**config.mk**
```make
export PLATFORM = ihp-sg13g2
export DESIGN_NAME = dsp_frame_sequencer
export DESIGN_NICKNAME = d
export VERILOG_FILES = /design/src/rtl/dsp_frame_sequencer_pkg.sv /design/src/rtl/dsp_frame_sequencer_out_buffer.sv /design/src/rtl/dsp_frame_sequencer.sv
export SDC_FILE = /design/constraint.sdc
export NUM_CORES = 1
export LEC_CHECK = 0
export BUFFER_PORTS_ARGS = -buffer_cell sg13g2_buf_2
export CAP_MARGIN = 0
export CORE_AREA = 24 24 379 382
export CTS_CLUSTER_DIAMETER = 200
export DETAILED_ROUTE_END_ITERATION = 8
export DIE_AREA = 0 0 403 406
export PLACE_DENSITY = 0.73
export SLEW_MARGIN = 0
export SYNTH_ARGS = -nofsm -noshare
export SYNTH_HDL_FRONTEND = slang
export SYNTH_SLANG_ARGS = --single-unit
export TNS_END_PERCENT = 50
```
**constraint.sdc**
```tcl
create_clock -name clk -period 4.1 [get_ports clk]
set_input_delay 0.205 -clock clk [delete_from_list [all_inputs] [get_ports clk]]
set_output_delay 0.205 -clock clk [all_outputs]
set_load 0.05 [all_outputs]
```
**src/rtl/dsp_frame_sequencer_pkg.sv**
```systemverilog
// dsp_frame_sequencer_pkg: shared types and default sizing for the DSP frame sequencer.
//   DEF_NUM_CH / DEF_WIDTH / DEF_DRAIN : default channel count, sample width, pipeline drain
//   seq_state_t                        : sequencer FSM state encoding
//   sample_frame_t                     : one frame of samples at the default sizing
package dsp_frame_sequencer_pkg;
    localparam int DEF_NUM_CH = 8;
    localparam int DEF_WIDTH  = 36;
    localparam int DEF_DRAIN  = 3;

    typedef enum logic [1:0] {IDLE, START, RUN, CAPTURE} seq_state_t;

    typedef logic [DEF_NUM_CH-1:0][DEF_WIDTH-1:0] sample_frame_t;
endpackage

```
**src/rtl/dsp_frame_sequencer_out_buffer.sv**
```systemverilog
// frame_out_buffer: holding register for captured core results with valid/ready handshake.
//   clk, reset      : clock, asynchronous active-low reset
//   capture         : load capture_data this cycle
//   capture_data    : core results to hold
//   out_ready       : consumer takes out_data while out_valid is high
//   clear_stats     : clears the sticky drop flag (wins over a coincident drop)
//   out_data        : held frame
//   out_valid       : out_data holds an unconsumed frame
//   out_drop        : sticky, an unconsumed frame was overwritten
module frame_out_buffer
    import dsp_frame_sequencer_pkg::*;
#(
    parameter int NUM_CH = DEF_NUM_CH,
    parameter int WIDTH  = DEF_WIDTH
) (
    input  logic                           clk,
    input  logic                           reset,
    input  logic                           capture,
    input  logic [NUM_CH-1:0][WIDTH-1:0]   capture_data,
    input  logic                           out_ready,
    input  logic                           clear_stats,
    output logic [NUM_CH-1:0][WIDTH-1:0]   out_data,
    output logic                           out_valid,
    output logic                           out_drop
);
    always_ff @(posedge clk or negedge reset) begin
        if (!reset) begin
            out_data  <= '0;
            out_valid <= 1'b0;
            out_drop  <= 1'b0;
        end else begin
            // A capture always leaves valid high, even when the old frame is consumed in the same cycle.
            if (capture) begin
                out_data  <= capture_data;
                out_valid <= 1'b1;
            end else if (out_valid && out_ready) begin
                out_valid <= 1'b0;
            end
            if (clear_stats)
                out_drop <= 1'b0;
            else if (capture && out_valid && !out_ready)
                out_drop <= 1'b1;
        end
    end
endmodule

```
**src/rtl/dsp_frame_sequencer.sv**
```systemverilog
// dsp_frame_sequencer: per-frame sequencing of a DSP core (latch samples, start, wait, capture).
//   clk, reset     : clock, asynchronous active-low reset
//   sample_tick    : frame strobe; accepted only in IDLE, otherwise counted as an overrun
//   in_data        : converter samples, latched into core_inputs on accept
//   prog_len       : core program length, latched on accept
//   core_start     : one-cycle start pulse to the core
//   core_inputs    : samples held for the core until the next accept
//   core_outputs   : core results, captured after prog_len + DRAIN run cycles
//   out_data/out_valid/out_ready : captured results and handshake
//   busy           : sequencer not in IDLE
//   clear_stats    : clears overrun_cnt and out_drop
//   overrun_cnt    : saturating count of rejected ticks
//   out_drop       : sticky, an unconsumed frame was overwritten
module dsp_frame_sequencer
    import dsp_frame_sequencer_pkg::*;
#(
    parameter int NUM_CH = DEF_NUM_CH,
    parameter int WIDTH  = DEF_WIDTH,
    parameter int DRAIN  = DEF_DRAIN
) (
    input  logic                           clk,
    input  logic                           reset,
    input  logic                           sample_tick,
    input  logic [NUM_CH-1:0][WIDTH-1:0]   in_data,
    input  logic [9:0]                     prog_len,
    output logic                           core_start,
    output logic [NUM_CH-1:0][WIDTH-1:0]   core_inputs,
    input  logic [NUM_CH-1:0][WIDTH-1:0]   core_outputs,
    output logic [NUM_CH-1:0][WIDTH-1:0]   out_data,
    output logic                           out_valid,
    input  logic                           out_ready,
    output logic                           busy,
    input  logic                           clear_stats,
    output logic [15:0]                    overrun_cnt,
    output logic                           out_drop
);
    seq_state_t  state, state_nxt;
    logic [9:0]  len_q;
    logic [15:0] cnt;
    logic [15:0] run_len;
    logic        accept;

    assign run_len = 16'(len_q) + 16'(DRAIN);

    always_comb begin
        state_nxt  = state;
        core_start = 1'b0;
        busy       = 1'b1;
        accept     = 1'b0;
        unique case (state)
            IDLE: begin
                busy = 1'b0;
                if (sample_tick) begin
                    accept    = 1'b1;
                    state_nxt = START;
                end
            end
            START: begin
                core_start = 1'b1;
                state_nxt  = RUN;
            end
            // ">=" keeps a zero-length run from wrapping; it still leaves after one cycle.
            RUN:     state_nxt = (cnt + 16'd1 >= run_len) ? CAPTURE : RUN;
            CAPTURE: state_nxt = IDLE;
        endcase
    end

    always_ff @(posedge clk or negedge reset) begin
        if (!reset) begin
            state       <= IDLE;
            cnt         <= '0;
            len_q       <= '0;
            core_inputs <= '0;
            overrun_cnt <= '0;
        end else begin
            state <= state_nxt;
            cnt   <= (state == RUN) ? cnt + 16'd1 : '0;
            if (accept) begin
                core_inputs <= in_data;
                len_q       <= prog_len;
            end
            if (clear_stats)
                overrun_cnt <= '0;
            else if (sample_tick && state != IDLE && overrun_cnt != 16'hFFFF)
                overrun_cnt <= overrun_cnt + 16'd1;
        end
    end

    frame_out_buffer #(.NUM_CH(NUM_CH), .WIDTH(WIDTH)) u_out_buffer (
        .clk          (clk),
        .reset        (reset),
        .capture      (state == CAPTURE),
        .capture_data (core_outputs),
        .out_ready    (out_ready),
        .clear_stats  (clear_stats),
        .out_data     (out_data),
        .out_valid    (out_valid),
        .out_drop     (out_drop)
    );
endmodule

```
==> results of run 1 <==
==> placed cells by master, fill, tap and decap left out, types with 3 or more instances in the layout <==
master and count:
a21oi_1 10, a221oi_1 7, a22oi_1 7, and2_1 6, and3_1 3, and4_1 3
buf_1 198, buf_16 97, buf_2 1189, dfrbpq_1 622, dlygate4sd3_1 477, inv_1 16
mux2_1 589, nand2_1 18, nand2b_1 8, nand3_1 6, nand4_1 4, nor2_1 47
nor2b_1 10, nor3_1 5, nor4_1 5, o21ai_1 17, or2_1 8, xnor2_1 23
xor2_1 11
==> metal layers <==
layer   global-route usage, %  wire length [um]  vias to the layer above  part of all wire (%)
Metal1                      -                 -                     9627                     -
Metal2                   31.3             91900                    10800                    53
Metal3                   20.0             75200                      767                    43
Metal4                  0.469              6800                       35                   3.9
Metal5                 0.0753               586                        -                  0.34
==> flip-flops by register name, indices dropped and copies added, names as in the netlist <==
register / count
u_out_buffer.out_drop: 1
len_q: 10
overrun_cnt: 16
cnt: 16
u_out_buffer.out_valid: 1
u_out_buffer.out_data: 288
state: 2
core_inputs: 288
==> cell families (layout without fill, tap and decap cells) <==
family | after synthesis | in the layout
buffers and inverters | 122 | 1978
xor gates and xnor gates | 34 | 34
DFF | 622 | 622
and+or+nand+nor | 133 | 133
AOI/OAI and AO/OA | 41 | 41
muxes | 589 | 589
==> worst paths after layout <==
kind                       depth (start not counted)                              start  slack (ns)                                endpoint
hold reg to reg                                    2  u_out_buffer.out_drop$_DFFE_PN0P_        0.28       u_out_buffer.out_drop$_DFFE_PN0P_
hold / removal                                     2                   core_outputs[25]        0.06   u_out_buffer.out_data[25]$_DFFE_PN0P_
min in group asynchronous                          2                              reset        0.29                    len_q[2]$_DFFE_PN0P_
setup reg to reg                                   8               state[1]$_DFFE_PN0P_        2.12            core_inputs[116]$_DFFE_PN0P_
setup / recovery                                   8               state[1]$_DFFE_PN0P_        2.12            core_inputs[116]$_DFFE_PN0P_
max in group asynchronous                          7                              reset        2.53  u_out_buffer.out_data[228]$_DFFE_PN0P_
==> critical path, delay by kind of cell (launching register included) <==
family | cells | cell delay [ns]
buffers and inverters | 5 | 1.04
muxes | 1 | 0.23
and+or+nand+nor | 2 | 0.35
DFF | 1 | 0.23
==> stage by stage <==
step	hold slack, ns	cell area, um^2	util (%)	std cells
detailed placement	0.277	55600	44.1	2822
global route	-0.00711	67800	53.8	3397
global placement	0.276	55600	44.1	2822
finish	0.0634	67800	53.8	3397
floorplan	0.299	44300	-	1541
CTS	0.000285	66000	52.4	3288
==> cell type report <==
cell class | instances | share of cell area [%]
sequential | 622 | 45.0
timing repair buffer | 1864 | 29.5
multi-input combinational | 797 | 18.9
clock buffer | 97 | 6.49
inverter | 16 | 0.129
clock inverter | 1 | 0.0107
==> power by group <==
group / switching (mW) / internal (mW) / total, mW
registers: 1.25 / 12.2 / 13.5
logic: 7.76 / 4.03 / 11.8
clock network: 1.90 / 3.44 / 5.34
==> repair_timing <==
item,in CTS,in global routing
hold endpoints to repair,371,109
setup buffers,0,0
hold buffers,368,109
==> flow_summary.toml, run 1 <==
[critical_path]
start_kind = "flop"
crit_arrival_ns = 2.18
criticalPathCategory = "reg2reg"
crit_path_frequent_cell = "buf_1"
cp-end-kind = "flop"
crit_chain = "or2_1, or2_1, buf_1, buf_1, buf_1, buf_1, buf_1, mux2_1"
cp_max_fo = 8
cpPeakStageDelay_ns = 0.25
cp_slowest_cell = "buf_1"
cp.required_ns = 4.31

[pwr]
worst_ir_drop_vdd_mv = 12.3
total_power_mw = 30.6
leakage_nw = 4380
power_density_nw_per_um2 = 452

[clocking]
cts_resized = 0
cts_made_buffers = 95
clockBufferDepth = 3
cts_tree = "built"
htreeDepth = 4
path_clk_slew_ns = 0.03
clkSinkCount = 622
root_buffer = "buf_16"
insertion_delay_ns = 0.34

[synth]
syn_nets = 2132
syn_inst = 1541
synth_simple_gate_area_share_pct = 2.67
synth_compound_area_share_pct = 0.954
ys_seq_elements = 622
synth_comb_area_leader = "multiplexers"
synthDistinctLibCells = 32
synth_top_area_share_pct = 68.8
syn_area_per_cell_um2 = 28.8
synthFlopType = "dfrbpq_1"
synth_xor_area_share_pct = 1.11
synth_top_area_cell = "dfrbpq_1"
synth_area_leaders = "dfrbpq_1, mux2_1, buf_1, nor2_1, xnor2_1"
synth_most_common_cell = "dfrbpq_1"
synthTopCellsByCount = "dfrbpq_1, mux2_1, buf_1"
synth_mux_area_share_pct = 24.1
yosysWarnings = 1
seq_area_frac_synth_pct = 68.8
netlist_area_um2 = 44300

[timing]
setup_violations = 0
drv_slew = 0
fmax_mhz = 506
relSlewSlack_pct = 76.7
post-route-min-period_ns = 1.98
tns_ns = 0
layout_setup_ws_ns = 2.12
worst_clock_skew_ns = 0.0135
drv_fanout = 1
finalCritPeriodShare_pct = 48.2
worst_pin_slew_ns = 0.584
hold_viol_final = 0
grt_setup_unrepaired = "false"

[placement]
place_ws_ns = 2.13
place_congestion = 0.659
io_buffers = 1186
dp_hpwl_mm = 133

[global_route]
grt_usage_pct = 12.7
antenna_found_initial = 4
grt_pass1_wl_mm = 218
grt_start_max_net_pins = 17
grt_pass1_vias = 21200
grt_overflow = 0

[floorplanning]
start_util_pct = 35.2
die_area_um2 = 164000
die_x_um = 403
fp.dieH_um = 406
num_rows = 94
io_pins = 1187
n_tap_cell = 0
core-area_um2 = 126000

[detailed_routing]
avgRoutedWirePerCell_um = 51.4
totalWireLength_mm = 175
ant_nets = 0
vias = 21200
vias_per_cell = 6.24
drcViolationCount = 0
dr.pass1.iters = 5
drtIter0Drc = 1629

[cells_and_area]
syn2layout_area_growth_pct = 53.0
multi_input_area_um2 = 12800
nets = 3987
layout-drive-gt1-share_pct = 38.0
num_antenna_cells = 0
seq_area_um2 = 30500
fill_cells = 6124

[outcome]
status = "finished with violations"
violations = "max-fanout violations"

[flow_run]
cap_violations = 0

[worst_hold_path]
hp-class = "in2reg"
No activity file was read; power rests on OpenSTA's default activity.
==> run 2: changes to the inputs <==
--- a/config.mk
+++ b/config.mk
@@ -11,7 +11,7 @@
 export CTS_CLUSTER_DIAMETER = 200
 export DETAILED_ROUTE_END_ITERATION = 8
 export DIE_AREA = 0 0 403 406
-export PLACE_DENSITY = 0.73
+export PLACE_DENSITY = 0.75
 export SLEW_MARGIN = 0
 export SYNTH_ARGS = -nofsm -noshare
 export SYNTH_HDL_FRONTEND = slang
==> constraint.sdc (replaced) <==
create_clock -name clk -period 1.68 [get_ports clk]
set_input_delay 0.084 -clock clk [delete_from_list [all_inputs] [get_ports clk]]
set_output_delay 0.084 -clock clk [all_outputs]
set_load 0.05 [all_outputs]
==> run 2 against run 1 <==
  * The flow still finishes with violations (max-fanout violations)
  * Routed wire length is 2.0% higher
  * Register-to-register slack worse by 2.0 ns
  * Die area stayed put
  * Largest cell class unchanged
  * Global-route usage is 0.82 points higher
  * Clock power is 140% higher
  * Cell area is 4.3% higher
  * Critical path depth is 2 lower
  * Flip-flop and latch count stayed put
  * Final cell count is 5.3% higher
  * Non-clock buffer count is 180 higher
  * Combinational power grew to 2.5 times the previous value
==> flow_summary.toml, run 2 (same netlist as run 1, synthesis figures left out) <==
[critical_path]
crit_path_frequent_cell = "buf_1"
cpPeakStageDelay_ns = 0.31
criticalPathCategory = "reg2reg"
r2r-end = "u_out_buffer.out_data[31]$_DFFE_PN0P_"
critPathTopFamily = "buffers and inverters"
reg2reg_from = "state[0]$_DFFE_PN0P_"
start_kind = "flop"
critical_path_buf_inv_count = 4
cp-end-kind = "flop"
rr_worst_depth = 6
cp_max_fo = 8
reg2reg_setup_slack_ns = 0.09
cp.required_ns = 1.90
cp_slowest_cell = "buf_1"
crit_arrival_ns = 1.81
crit_chain = "and2_2, buf_16, buf_1, buf_1, buf_1, mux2_1"

[placement]
io_buffers = 1186
dp_hpwl_mm = 128
place_congestion = 0.657
place_inst = 2880

[pwr]
power_density_nw_per_um2 = 1070
leakage_nw = 4310
worst_ir_drop_vdd_mv = 14.5

[flow_run]
cap_violations = 0

[timing]
setup_violations = 0
hold_viol_final = 0
worst_pin_slew_ns = 0.386
grt_setup_unrepaired = "true"
worst_clock_skew_ns = 0.0320
drv_slew = 0
fmax_mhz = 628
finalCritPeriodShare_pct = 94.7
relSlewSlack_pct = 84.6
drv_fanout = 1
post-route-min-period_ns = 1.59

[outcome]
status = "finished with violations"
violations = "max-fanout violations"

[detailed_routing]
drtIter0Drc = 1883
avgRoutedWirePerCell_um = 49.8
dr.pass1.iters = 5
vias = 22400
totalWireLength_mm = 178
ant_nets = 0
drcViolationCount = 0
vias_per_cell = 6.27

[worst_hold_path]
hp-class = "in2reg"
holdPathEnd = "u_out_buffer.out_data[233]$_DFFE_PN0P_"
hold_start = "core_outputs[233]"
worstHoldPathCells = 3

[cells_and_area]
num_antenna_cells = 0
final_core_util_pct = 56.1
final_common_cell = "buf_2"
syn2layout_area_growth_pct = 59.6
final_cell_mix = "buf_2, dfrbpq_1, dlygate4sd3_1, mux2_1, buf_1"
nets = 4167
layout-drive-gt1-share_pct = 38.0
top_regs = "core_inputs (288), u_out_buffer.out_data (288)"
layout.cells.non_filler = 3577

[floorplanning]
core-area_um2 = 126000
start_util_pct = 35.2
num_rows = 94
fp.dieH_um = 406
n_tap_cell = 0
die_x_um = 403
die_area_um2 = 164000
io_pins = 1187

[clocking]
cts_tree = "built"
clockBufferDepth = 3
clkSinkCount = 622
htreeDepth = 4
insertion_delay_ns = 0.36
path_clk_slew_ns = 0.03
cts_made_buffers = 95
root_buffer = "buf_16"

[global_route]
antenna_found_initial = 0
metal3_usage_pct = 19.9
grt_start_max_net_pins = 17
grt_overflow = 0
grt_pass1_vias = 23100
grtUsagemetal4_pct = 1.72
grt_usage_pct = 13.5
grtUsagemetal2_pct = 33.8
grt_pass1_wl_mm = 235
busiest_layer = "Metal2"
run 2: cell types whose count changed in the layout (fill, tap and decap cells not counted), sizes merged:
cell         change
buf             +66
dlygate4sd3    +114
run 2: worst min-delay path, stage by stage:
cell           delay (ns)
dlygate4sd3_1        0.35
buf_2                0.07
mux2_1               0.08
run 2: worst max-delay path by stage:
stage / start / end / slack, ns / cells past startpoint
after floorplan: overrun_cnt[9]$_DFFE_PN0P_ / overrun_cnt[10]$_DFFE_PN0P_ / 0.17 / 10
after global placement: len_q[1]$_DFFE_PN0P_ / state[0]$_DFFE_PN0P_ / 0.13 / 8
after detailed placement: state[0]$_DFFE_PN0P_ / u_out_buffer.out_data[67]$_DFFE_PN0P_ / 0.05 / 6
after CTS: state[0]$_DFFE_PN0P_ / u_out_buffer.out_data[68]$_DFFE_PN0P_ / 0.04 / 6
after global routing: len_q[1]$_DFFE_PN0P_ / state[0]$_DFFE_PN0P_ / -0.06 / 9
final: state[0]$_DFFE_PN0P_ / u_out_buffer.out_data[31]$_DFFE_PN0P_ / 0.09 / 6
run 2: per-stage QoR:
stage          power, mW  worst slack (ns)  hold WS, ns  instance area [um^2]  TNS (ns)
2_1_floorplan       50.0             0.174        0.181                 44300         0
3_3_place_gp        60.2             0.130        0.273                 56600         0
3_5_place_dp        60.5            0.0519        0.273                 56600         0
4_1_cts             74.3            0.0384        0.103                 70600         0
5_1_grt             77.4           -0.0597       0.0951                 70700   -0.0597
6_report            75.5            0.0889        0.283                 70700         0
run 2: routing by layer:
metal   vias up  routed length (um)  share of wire (%)
Metal5        -                 332               0.19
Metal3      975               73700                 41
Metal4       23               10700                6.0
Metal1    10000                   -                  -
Metal2    11400               93300                 52
run 2: power breakdown:
| part | switching, mW | total [mW] | internal, mW |
|---|---|---|---|
| clock network | 4.55 | 12.9 | 8.39 |
| registers | 3.08 | 32.9 | 29.9 |
| logic | 19.2 | 29.6 | 10.4 |
run 2: what timing repair did:
item | 4_1_cts | 5_1_grt
endpoints found under the setup margin | 0 | 9
hold buffers | 590 | 1
resized for setup | 0 | 5
hold endpoints to repair | 592 | 2
setup buffers | 0 | 8
run 2: area by class of cell:
| class | count | area (um^2) |
|---|---|---|
| Clock inverter | 1 | 7.26 |
| Fill cell | 5671 | 55300 |
| Timing Repair Buffer | 2044 | 22900 |
| Clock buffer | 97 | 4400 |
| Inverter | 16 | 87.1 |
| Sequential cell | 622 | 30500 |
| Multi-Input combinational cell | 797 | 12800 |
==> run 3: changes to the inputs <==
--- a/config.mk
+++ b/config.mk
@@ -11,7 +11,7 @@
 export CTS_CLUSTER_DIAMETER = 200
 export DETAILED_ROUTE_END_ITERATION = 8
 export DIE_AREA = 0 0 403 406
-export PLACE_DENSITY = 0.75
+export PLACE_DENSITY = 0.73
 export SLEW_MARGIN = 0
 export SYNTH_ARGS = -nofsm -noshare
 export SYNTH_HDL_FRONTEND = slang
==> constraint.sdc (replaced) <==
create_clock -name clk -period 1.86 [get_ports clk]
set_input_delay 0.093 -clock clk [delete_from_list [all_inputs] [get_ports clk]]
set_output_delay 0.093 -clock clk [all_outputs]
set_load 0.05 [all_outputs]
==> run 3 against run 2 <==
  * The flow still finishes with violations (max-fanout violations)
  * Largest cell class unchanged
  * Register-to-register slack better by 0.05 ns
  * Final cell count is 0.17% lower
  * Critical endpoint is now state[0]$_DFFE_PN0P_
  * Cell area is 0.43% lower
  * Sequential share of layout area is 0.18 points higher
  * Routed wire length is 1.7% higher
==> flow_summary.toml, run 3 (same netlist as run 1, synthesis figures left out) <==
[outcome]
status = "finished with violations"
violations = "max-fanout violations"

[cells_and_area]
seq_area_um2 = 30500
syn2layout_area_growth_pct = 58.9
fill_cells = 5863
top_regs = "core_inputs (288), u_out_buffer.out_data (288)"
final_cell_mix = "buf_2, dfrbpq_1, mux2_1, dlygate4sd3_1, buf_1"
final_common_cell = "buf_2"
final_area_um2 = 70400
multi_input_area_um2 = 12800
layout-drive-gt1-share_pct = 37.6
nets = 4160
layout.cells.non_filler = 3571

[timing]
worst_pin_slew_ns = 0.290
hold_viol_final = 0
setup_violations = 0
relSlewSlack_pct = 88.4
drv_slew = 0
finalCritPeriodShare_pct = 92.6
fmax_mhz = 581
grt_setup_unrepaired = "false"
post-route-min-period_ns = 1.72
worst_clock_skew_ns = 0.0157
drv_fanout = 1
tns_ns = 0

[global_route]
grt_usage_pct = 13.7
grt_overflow = 0
grt_pass1_vias = 23000
grt_pass1_wl_mm = 237
grt_start_max_net_pins = 17
antenna_found_initial = 9

[pwr]
worst_ir_drop_vdd_mv = 21.6
pwr-share-seq_pct = 43.6
clockPowerShare_pct = 17.2
total_power_mw = 68.1
leakage_nw = 4280
intPower_mw = 43.8
power.net_switching_mw = 24.3
power_frac_comb_pct = 39.2
power_density_nw_per_um2 = 967
swShare_pct = 35.7

[clocking]
clockBufferDepth = 3
cts_tree = "built"
clkSinkCount = 622
path_clk_slew_ns = 0.03
cts_made_buffers = 95
htreeDepth = 4
root_buffer = "buf_16"
insertion_delay_ns = 0.34

[placement]
dp_hpwl_mm = 135
placed_area_um2 = 56400
place_congestion = 0.658
io_buffers = 1186
place_inst = 2883

[worst_hold_path]
hp-class = "in2reg"

[critical_path]
cp_max_fo = 8
reg2reg_setup_slack_ns = 0.14
start_kind = "flop"
critical_path_buf_inv_count = 2
crit_path_frequent_cell = "a221oi_1"
cpPeakStageDelay_ns = 0.23
criticalPathCategory = "reg2reg"
crit_chain = "nand4_1, buf_1, buf_1, nor3_2, a21oi_1, a221oi_1, a221oi_1, and3_1, a221oi_1, a221oi_1"
cp.required_ns = 2.05
cp-end-kind = "flop"
crit_arrival_ns = 1.92
cp_slowest_cell = "dfrbpq_1"
critPathTopFamily = "compound AO/OA/AOI/OAI gates"

[detailed_routing]
vias_per_cell = 6.21
vias = 22200
drcViolationCount = 0
drtIter0Drc = 1879
avgRoutedWirePerCell_um = 50.7
ant_nets = 0
dr.pass1.iters = 5
totalWireLength_mm = 181

[floorplanning]
die_x_um = 403
fp.dieH_um = 406
io_pins = 1187
n_tap_cell = 0
start_util_pct = 35.2
die_area_um2 = 164000
num_rows = 94
core-area_um2 = 126000

[flow_run]
cap_violations = 0
==> run 3: changes by cell type in the layout (fill, tap and decap cells not counted), sizes merged <==
| cell | previous run | this run |
|---|---|---|
| antennanp | 0 | 1 |
| dlygate4sd3 | 591 | 588 |
| buf | 1550 | 1546 |
==> run 3: layer usage <==
layer / global-route usage (%) / wire length [um] / vias up
Metal5: 0 / 203 / -
Metal4: 1.01 / 8790 / 33
Metal3: 20.8 / 76700 / 911
Metal2: 34.5 / 95400 / 11300
Metal1: - / - / 9977
==> run 3: timing repair <==
action / CTS / global route
hold buffers: 587 / 1
setup buffers: 0 / 1
gates resized for setup: 1 / 2
setup endpoints to repair: 36 / 28
pin swaps: 0 / 1
endpoints found under the hold margin: 589 / 1
==> run 3: worst paths after layout <==
check                                      from                               endpoint  cells after the start
max                            cnt[1]$_DFF_PN0_                   state[0]$_DFFE_PN0P_                     10
min                            core_outputs[19]  u_out_buffer.out_data[19]$_DFFE_PN0P_                      2
max reg2reg                    cnt[1]$_DFF_PN0_                   state[0]$_DFFE_PN0P_                     10
min reg2reg                state[0]$_DFFE_PN0P_                   state[0]$_DFFE_PN0P_                      1
max in group asynchronous                 reset            core_inputs[95]$_DFFE_PN0P_                      4
min in group asynchronous                 reset           core_inputs[211]$_DFFE_PN0P_                      2
==> run 3: power groups by stage <==
stage	combinational, mW	sequential [mW]	clock [mW]
5_1_grt	27.5	30.1	12.2
4_1_cts	26.2	29.3	11.7
3_5_place_dp	25.3	29.4	0
2_1_floorplan	6.16	39.0	0
6_report	26.7	29.7	11.7
3_3_place_gp	25.2	29.3	0
==> run 3: final cells by class <==
cell class                 count  share of cell area (%)
antenna                        1                 0.00773
clock buffer                  97                    6.25
clock inverter                 1                  0.0103
inverter                      16                   0.124
multi-input combinational    797                    18.2
sequential                   622                    43.3
timing repair buffer        2037                    32.1
==> run 3: stage by stage <==
stage          hold WS, ns  worst slack [ns]  utilization, %
2_1_floorplan        0.190             0.354               -
3_3_place_gp         0.250             0.149            44.7
3_5_place_dp         0.258           -0.0906            44.7
4_1_cts            0.00315            0.0526            55.8
5_1_grt            0.00197            0.0244            55.9
6_report            0.0165             0.138            55.9
